--- src/rtl/hilo_muldiv_seq_if.sv ---
// rtl/hilo_muldiv_seq_if.sv - request/result bundle between execute stage and the HI/LO unit

interface hilo_muldiv_seq_if #(
    parameter int WIDTH = 32
);
    logic             start;
    logic [2:0]       op;
    logic [WIDTH-1:0] x;
    logic [WIDTH-1:0] y;
    logic             flush;
    logic             busy;
    logic             done;
    logic             div_by_zero;
    logic [WIDTH-1:0] hi;
    logic [WIDTH-1:0] lo;

    // Execute stage / hazard unit side
    modport master (
        output start, op, x, y, flush,
        input  busy, done, div_by_zero, hi, lo
    );

    // HI/LO unit side
    modport slave (
        input  start, op, x, y, flush,
        output busy, done, div_by_zero, hi, lo
    );
endinterface

--- src/rtl/hilo_muldiv_seq.sv ---
// rtl/hilo_muldiv_seq.sv - sequential HI/LO unit: registered multiply, restoring divide, MTHI/MTLO

module hilo_muldiv_seq #(
    parameter int WIDTH = 32
) (
    input  logic               clk,
    input  logic               rst,
    hilo_muldiv_seq_if.slave   bus
);

    localparam int CW = $clog2(WIDTH);

    localparam logic [2:0] OP_MULT  = 3'b001;
    localparam logic [2:0] OP_MULTU = 3'b010;
    localparam logic [2:0] OP_DIV   = 3'b011;
    localparam logic [2:0] OP_DIVU  = 3'b100;
    localparam logic [2:0] OP_MTHI  = 3'b101;
    localparam logic [2:0] OP_MTLO  = 3'b110;

    typedef enum logic [1:0] {
        S_IDLE = 2'd0,
        S_MUL  = 2'd1,
        S_DIV  = 2'd2,
        S_FIX  = 2'd3
    } state_t;

    state_t state_q, state_d;

    logic done_q, done_d;
    logic dbz_q, dbz_d;
    logic busy;

    logic [WIDTH-1:0] hi_q, hi_d;
    logic [WIDTH-1:0] lo_q, lo_d;

    logic [WIDTH-1:0] mul_a_q, mul_b_q;
    logic             mul_signed_q;

    logic [WIDTH-1:0] quo_q;
    logic [WIDTH:0]   rem_q;
    logic [WIDTH:0]   dvs_q;
    logic [CW-1:0]    cnt_q;
    logic             neg_quo_q;
    logic             neg_rem_q;

    // Request decode; a start is only honoured when idle and not squashed
    logic accept, op_mul, op_div, y_zero;
    assign accept = bus.start && !bus.flush && (state_q == S_IDLE);
    assign op_mul = (bus.op == OP_MULT) || (bus.op == OP_MULTU);
    assign op_div = (bus.op == OP_DIV)  || (bus.op == OP_DIVU);
    assign y_zero = (bus.y == '0);

    // Magnitudes carry one extra bit so that |most-negative| is representable
    logic             x_neg, y_neg;
    logic [WIDTH:0]   x_ext, y_ext, x_mag, y_mag;
    assign x_neg = (bus.op == OP_DIV) && bus.x[WIDTH-1];
    assign y_neg = (bus.op == OP_DIV) && bus.y[WIDTH-1];
    assign x_ext = {x_neg, bus.x};
    assign y_ext = {y_neg, bus.y};
    assign x_mag = x_neg ? -x_ext : x_ext;
    assign y_mag = y_neg ? -y_ext : y_ext;

    // Full-width product: extend both operands to 2*WIDTH, keep the low half
    logic [2*WIDTH-1:0] mul_a_ext, mul_b_ext, product;
    assign mul_a_ext = {{WIDTH{mul_signed_q & mul_a_q[WIDTH-1]}}, mul_a_q};
    assign mul_b_ext = {{WIDTH{mul_signed_q & mul_b_q[WIDTH-1]}}, mul_b_q};
    assign product   = mul_a_ext * mul_b_ext;

    // One restoring step: shift in the next dividend bit, subtract if it fits
    logic [WIDTH+1:0] rem_shift, rem_diff;
    logic [WIDTH:0]   rem_n;
    logic [WIDTH-1:0] quo_n;
    assign rem_shift = {rem_q, quo_q[WIDTH-1]};
    assign rem_diff  = rem_shift - {1'b0, dvs_q};
    assign rem_n     = rem_diff[WIDTH+1] ? rem_shift[WIDTH:0] : rem_diff[WIDTH:0];
    assign quo_n     = {quo_q[WIDTH-2:0], ~rem_diff[WIDTH+1]};

    // Sign correction applied in the final cycle of a divide
    logic [WIDTH-1:0] quo_fix, rem_fix;
    assign quo_fix = neg_quo_q ? -quo_q : quo_q;
    assign rem_fix = neg_rem_q ? -rem_q[WIDTH-1:0] : rem_q[WIDTH-1:0];

    // State register plus the registered done/div_by_zero pulses
    always_ff @(posedge clk or posedge rst) begin
        if (rst) begin
            state_q <= S_IDLE;
            done_q  <= 1'b0;
            dbz_q   <= 1'b0;
        end else begin
            state_q <= state_d;
            done_q  <= done_d;
            dbz_q   <= dbz_d;
        end
    end

    // Next-state logic; flush returns to idle from anywhere
    always_comb begin
        state_d = state_q;
        if (bus.flush) begin
            state_d = S_IDLE;
        end else begin
            case (state_q)
                S_IDLE: begin
                    if (accept && op_mul) begin
                        state_d = S_MUL;
                    end else if (accept && op_div && !y_zero) begin
                        state_d = S_DIV;
                    end
                end
                S_MUL:   state_d = S_IDLE;
                S_DIV:   state_d = (cnt_q == '0) ? S_FIX : S_DIV;
                S_FIX:   state_d = S_IDLE;
                default: state_d = S_IDLE;
            endcase
        end
    end

    // Outputs: busy from state, done pulse on the edge that writes hi/lo
    always_comb begin
        busy   = (state_q != S_IDLE);
        done_d = 1'b0;
        dbz_d  = 1'b0;
        if (!bus.flush) begin
            case (state_q)
                S_IDLE: begin
                    if (accept && op_div && y_zero) begin
                        done_d = 1'b1;
                        dbz_d  = 1'b1;
                    end
                end
                S_MUL, S_FIX: done_d = 1'b1;
                default:      done_d = 1'b0;
            endcase
        end
    end

    // HI/LO write selection; a squashed op never touches the architectural pair
    always_comb begin
        hi_d = hi_q;
        lo_d = lo_q;
        if (!bus.flush) begin
            case (state_q)
                S_IDLE: begin
                    if (accept && (bus.op == OP_MTHI)) hi_d = bus.x;
                    if (accept && (bus.op == OP_MTLO)) lo_d = bus.x;
                end
                S_MUL: {hi_d, lo_d} = product;
                S_FIX: begin
                    hi_d = rem_fix;
                    lo_d = quo_fix;
                end
                default: begin
                    hi_d = hi_q;
                    lo_d = lo_q;
                end
            endcase
        end
    end

    // Architectural HI/LO registers
    always_ff @(posedge clk or posedge rst) begin
        if (rst) begin
            hi_q <= '0;
            lo_q <= '0;
        end else begin
            hi_q <= hi_d;
            lo_q <= lo_d;
        end
    end

    // Operand capture and divider iteration
    always_ff @(posedge clk or posedge rst) begin
        if (rst) begin
            mul_a_q      <= '0;
            mul_b_q      <= '0;
            mul_signed_q <= 1'b0;
            quo_q        <= '0;
            rem_q        <= '0;
            dvs_q        <= '0;
            cnt_q        <= '0;
            neg_quo_q    <= 1'b0;
            neg_rem_q    <= 1'b0;
        end else begin
            if (accept && op_mul) begin
                mul_a_q      <= bus.x;
                mul_b_q      <= bus.y;
                mul_signed_q <= (bus.op == OP_MULT);
            end
            if (accept && op_div && !y_zero) begin
                // The dividend magnitude's top bit is always clear, so seeding
                // the partial remainder with it is the same as clearing it.
                quo_q     <= x_mag[WIDTH-1:0];
                rem_q     <= {x_mag[WIDTH], {WIDTH{1'b0}}};
                dvs_q     <= y_mag;
                cnt_q     <= CW'(WIDTH - 1);
                neg_quo_q <= x_neg ^ y_neg;
                neg_rem_q <= x_neg;
            end else if (state_q == S_DIV) begin
                quo_q <= quo_n;
                rem_q <= rem_n;
                if (cnt_q != '0) begin
                    cnt_q <= cnt_q - 1'b1;
                end
            end
        end
    end

    assign bus.busy        = busy;
    assign bus.done        = done_q;
    assign bus.div_by_zero = dbz_q;
    assign bus.hi          = hi_q;
    assign bus.lo          = lo_q;

endmodule

--- src/flat_wrapper.sv ---
// flat-port wrapper written by rule: the top's interface ports become plain ports
module hilo_muldiv_seq_flat 
#(
    parameter int WIDTH = 32
)
  (clk, rst, bus_start, bus_op, bus_x, bus_y, bus_flush, bus_busy, bus_done, bus_div_by_zero, bus_hi, bus_lo);
  hilo_muldiv_seq_if #(.WIDTH(WIDTH)) bus_i ();
  input  logic clk;
  input  logic rst;
  input wire logic [$bits(bus_i.start)-1:0] bus_start;
  input wire logic [$bits(bus_i.op)-1:0] bus_op;
  input wire logic [$bits(bus_i.x)-1:0] bus_x;
  input wire logic [$bits(bus_i.y)-1:0] bus_y;
  input wire logic [$bits(bus_i.flush)-1:0] bus_flush;
  output wire logic [$bits(bus_i.busy)-1:0] bus_busy;
  output wire logic [$bits(bus_i.done)-1:0] bus_done;
  output wire logic [$bits(bus_i.div_by_zero)-1:0] bus_div_by_zero;
  output wire logic [$bits(bus_i.hi)-1:0] bus_hi;
  output wire logic [$bits(bus_i.lo)-1:0] bus_lo;
  assign bus_i.start = bus_start;
  assign bus_i.op = bus_op;
  assign bus_i.x = bus_x;
  assign bus_i.y = bus_y;
  assign bus_i.flush = bus_flush;
  assign bus_busy = bus_i.busy;
  assign bus_done = bus_i.done;
  assign bus_div_by_zero = bus_i.div_by_zero;
  assign bus_hi = bus_i.hi;
  assign bus_lo = bus_i.lo;
  hilo_muldiv_seq #(.WIDTH(WIDTH)) u_core (.clk(clk), .rst(rst), .bus(bus_i));
endmodule
--- config.mk ---
export PLATFORM = ihp-sg13g2
export DESIGN_NAME = hilo_muldiv_seq_flat
export DESIGN_NICKNAME = d
export VERILOG_FILES = /design/src/rtl/hilo_muldiv_seq_if.sv /design/src/rtl/hilo_muldiv_seq.sv /design/src/flat_wrapper.sv
export SDC_FILE = /design/constraint.sdc
export NUM_CORES = 2
export LEC_CHECK = 0
export ABC_CLOCK_PERIOD_IN_PS = 6800
export BUFFER_PORTS_ARGS = -buffer_cell sg13g2_buf_2
export CAP_MARGIN = 5
export CORE_MARGIN = 20
export CORE_UTILIZATION = 53
export CTS_CLUSTER_SIZE = 7
export DETAILED_ROUTE_END_ITERATION = 12
export PLACE_DENSITY_LB_ADDON = 0.2
export SKIP_LAST_GASP = 1
export SLEW_MARGIN = 40
export SYNTH_ARGS = -nofsm -noshare
export SYNTH_HDL_FRONTEND = slang
export SYNTH_SLANG_ARGS = --single-unit
--- constraint.sdc ---
create_clock -name clk -period 6.8 [get_ports clk]
set_input_delay 0.34 -clock clk [delete_from_list [all_inputs] [get_ports clk]]
set_output_delay 0.34 -clock clk [all_outputs]
set_load 0.01 [all_outputs]
---- Yosys cells after proc, flatten, opt, wreduce, memory -nomap -nowiden ----
Cells that the tools add are included.
W data, S select, Z words.
cells by class
  $add $sub $neg .......................... 6
  multipliers ............................. 1
  equality and inequality tests ........... 12
  multiplexer cells ....................... 26
  bitwise logic cells ..................... 5
  reduce and logical (&&, ||, !) cells .... 26
operators by type and width
  kind                   number
  $mux W32               6
  $pmux W32 S3           2
  $mux W33               5
  $neg A33 Y33           2
  $mul A33 B33 Y64       1
  $neg A32 Y32           2
  $sub A34 B33 Y34       1
  $logic_not A32 Y1      1
  $mux W5                3
  $logic_and A1 B1 Y1    10
  $eq A3 B3 Y1 const B   3
  $eq A3 B2 Y1 const B   2
  $mux W2                3
  $pmux W2 S3            1
  $reduce_and A3 Y1      2
  $reduce_bool A2 Y1     3
  $logic_not A5 Y1       1
  $mux W1                5
  $reduce_bool A5 Y1     1
  $sub A5 B1 Y5 const B  1
  $eq A2 B2 Y1 const B   2
  $ne A2 B2 Y1 const B   2
  $ne A4 B4 Y1 const B   1
  $eq A3 B1 Y1 const B   1
  other kinds (11)       15
storage, ports and cells
  flip-flop bits (word level) ............. 238
  logic and storage cells ................. 90

---- Depth between registers and ports, before layout ----
  word-level depth ........................ 9
  depth in mapped cells ................... 44

---- Worst setup path after synthesis ----
No wires, ideal clock.
  path kind ............................... register to register
  from .................................... reg u_core.mul_a_q[7]
  to ...................................... reg u_core.hi_q[29] (netlist: u_core.bus.hi[29])
  data arrival time ....................... 4.562 ns
  slack ................................... 2.120 ns
  stages on the path, launching flop included .. 39
  buffers on the path ..................... 7
  cells stage by stage .................... dfrbpq_1 -> buf_8 -> buf_8 -> a22oi_1 -> o21ai_1 -> xor2_1 -> xnor2_1 -> nand3_1 -> buf_2 -> and4_1 -> nor4_2 -> mux2_2 -> buf_8 -> a221oi_1 -> a21oi_2 -> and4_1 -> or3_1 -> buf_2 -> [... 3 more ...] -> xnor2_1 -> nand2b_2 -> nor4_2 -> a221oi_1 -> o21ai_1 -> nand3_1 -> a221oi_1 -> o21ai_1 -> a21o_1 -> a22oi_1 -> o21ai_1 -> a221oi_1 -> nand2b_1 -> buf_8 -> o21ai_1 -> nor2b_1 -> nor4_1 -> nand2b_1
between the ends
  cells in the longest elaborated chain, start to end .. 2
ends and longest elaborated chain
  what                      RTL line                RTL
  start: declaration        hilo_muldiv_seq.sv:36   logic [WIDTH-1:0] mul_a_q, mul_b_q;
  start signal: assignment  hilo_muldiv_seq.sv:185  mul_a_q <= bus.x;
  $mul A33 B33 Y64          hilo_muldiv_seq.sv:67   assign product = mul_a_ext * mul_b_ext;
  $pmux W32 S3              hilo_muldiv_seq.sv:142  case (state_q)
  end signal: assignment    hilo_muldiv_seq.sv:166  hi_q <= hi_d;
  end: declaration          hilo_muldiv_seq.sv:33   logic [WIDTH-1:0] hi_q, hi_d;
Every way passes these cells.
A chain may end at the register's enable or synchronous reset.

---- Final worst setup path ----
  from .................................... reg u_core.mul_a_q[7]
  to ...................................... reg u_core.hi_q[30] (netlist: u_core.bus.hi[30])
Same word-level chain as after synthesis.

==> impl_metrics.csv <==
group,metric,value,unit
run_status,status,"finished with violations",
run_status,failed_checks,"fanout limit",
setup_path,crit_start,"u_core.mul_a_q[7]",
grt,grt_max_degree,9,
sta,maxSlewHeadroom,0.718,
routing,first_pass_iters,7,
logic_synthesis,yosysUniqueCellTypes,40,
routing,vias_per_cell,6.67,
min_path,hp-start,"bus_op[1]",
finish,finalNetCount,11100,
sta,rsz0062_at_grt,"no",
sta,timing.hold.ws,0.281,ns
placement,place_hpwl,274,mm
sta,hold_viol_final,0,
sta,worst_slack,0.526,ns
routing,remaining_drc_errors,0,
routing,ant_nets,0,
die,fp.dieH,529,um
logic_synthesis,syn_area,127000,um2
placement,routabilityCongestion,0.549,
placement,pre_cts_ws,0.337,ns
min_path,hp-class,"input pin to register",
sta,fmax,159,MHz
sta,tightest_slew,0.708,ns
cts,cts.sinks,237,
cts,cts_tree,"done",
logic_synthesis,synth-main-ff-cell,"dfrbpq_1",
setup_path,cp.arrival,6.41,ns
setup_path,r2r-start,"u_core.mul_a_q[7]",
run,cap_violations,0,
routing,drt-initial-drc-count,5468,
setup_path,path_class,"register to register",
setup_path,end_kind,"register",
die,start_util,0.536,
setup_path,crit_slowest_cell,"dfrbpq_1",
sta,fin_skew,0.0161,ns
sta,fin_crit,6.27,ns
finish,area_delta_synth_final,-3.71,%
setup_path,cp.depth,36,
logic_synthesis,syn_avg_cell_area,11.1,um2
cts,cts_hold_buffers,0,
cts,clock_latency,0.28,ns
logic_synthesis,ys_seq_area_frac,0.0918,
logic_synthesis,ys_ff_latch,237,
die,nWellTaps,0,
setup_path,critPathBufInv,4,
grt,grt_pass1_wl,471,mm
sta,drv_fanout,2,
cts,clockBufferDepth,3,
setup_path,start_kind,"register",
grt,grt_pass1_vias,67000,
setup_path,r2r_end,"u_core.bus.hi[30]",
finish,nFillCells,14500,
finish,final_area,122000,um2
setup_path,reg2reg_depth,36,
sta,setup_viol,0,
grt,antenna_found_initial,5,
sta,slew_viol_final,0,
routing,wirelength,320,mm
placement,portBuffers,137,
sta,fin_crit_sh,0.923,
logic_synthesis,syn-num-nets,11400,
setup_path,critPathMaxStageDelay,0.38,ns
setup_path,critPathCapture,"u_core.bus.hi[30]",
die,die_x,529,um
setup_path,cp_common_cell,"o21ai_1",
routing,vias,73400,
cts,cts-buffers-inserted,43,
grt,grtUsageTotal,0.141,
logic_synthesis,synth_cells,11400,
cts,ctsHtreeMaxLevel,3,
finish,layout_commonest_cell,"nand2_1",
finish,drive_gt1_frac,0.0313,
setup_path,cp.required,6.94,ns
setup_path,critical-path-top-delay-family,"compound AO/OA/AOI/OAI gates",
logic_synthesis,ys_warn_count,1,
cts,cts.root.buffer_cell,"buf_16",
routing,wl_per_cell,29.1,um
die,rows,128,
setup_path,path_max_fanout,8,
die,coreArea,236000,um2
finish,multi_input_area,98400,um2
sta,tns,0,ns
setup_path,r2r_slack,0.53,ns
die,dieArea,279000,um2
placement,post_dp_cell_area,120000,um2
finish,regArea,11600,um2
die,ios,138,
finish,layout_common_cells,"nand2_1, xnor2_1, o21ai_1, nor2_1, buf_1",
cts,path_clk_slew,0.02,ns
grt,grt_overflow,0,
[per-stage QoR]
step	instances	util
2_1_floorplan	11400	-
3_3_place_gp	10900	0.506
3_5_place_dp	10900	0.506
4_1_cts	11000	0.515
5_1_grt	11000	0.516
6_report	11000	0.516
[metal layers]
layer,GRT usage,routed length [um],vias up,share of wire
Metal2,0.330,148000,33700,0.46
Metal1,-,-,36300,-
Metal3,0.227,142000,3235,0.44
Metal5,0.00121,1150,-,0.0036
Metal4,0.0144,28400,62,0.089
[cell type report]
type / count / area share
Multi-Input combinational cell: 9422 / 0.808
Sequential cell: 237 / 0.0953
Timing Repair Buffer: 1038 / 0.0673
Clock buffer: 49 / 0.0182
Inverter: 254 / 0.0114
Antenna cell: 2 / 0.0000894
Clock inverter: 1 / 0.0000447
[worst min path at each step]
stage                               end  slack, ns  depth (start not counted)
detailed placement    u_core.bus.lo[17]       0.28                          2
global placement      u_core.bus.lo[18]       0.27                          2
global route            u_core.dvs_q[0]       0.25                          3
floorplan               u_core.rem_q[3]       0.26                          2
finish              u_core.mul_signed_q       0.28                          2
CTS                 u_core.mul_signed_q       0.25                          2
[cells in the mapped netlist, drive strengths merged, types with 229 or more instances]
master	number	area (um2)
buf	1440	15100
and2	274	2490
nand4	259	2820
nor2	797	5780
xor2	540	7840
a21oi	647	5940
a21o	258	3280
a22oi	303	3290
nand2	1897	13800
dfrbpq	237	11600
xnor2	1869	27100
inv	254	1390
nand2b	229	2080
or2	239	2170
o21ai	1113	10100
[timing repair]
action,in CTS,in global routing
setup buffers,0,8
endpoints found under the hold margin,0,0
gates resized for setup,0,3
setup endpoints to repair,0,10
[worst register-to-register path: cells and delay by family, from the launching register on]
kind	cells	stage delay, ns
compound gates	19	2.94
xor+xnor	8	1.30
simple gates	5	0.80
buf+inv	4	0.73
flops	1	0.38
[registers in the layout, indices dropped and copies added (netlist names)]
| register | cells |
|---|---|
| u_core.bus.lo | 32 |
| u_core.neg_quo_q | 1 |
| u_core.rem_q | 33 |
| u_core.mul_a_q | 32 |
| u_core.state_q | 2 |
| u_core.bus.hi | 32 |
| u_core.mul_signed_q | 1 |
| u_core.quo_q | 32 |
| u_core.mul_b_q | 32 |
| u_core.dvs_q | 32 |
| u_core.cnt_q | 5 |
| u_core.neg_rem_q | 1 |
| u_core.bus.done | 1 |
| u_core.bus.div_by_zero | 1 |
[kinds of logic after synthesis]
group           share of synthesized area
flops                              0.0918
buf+inv                             0.131
xor+xnor                            0.276
compound gates                      0.190
mux                                0.0149
simple gates                        0.296
Power is not shown: default switching activity piles up to over one toggle a cycle in this logic, so the estimate is an artifact.
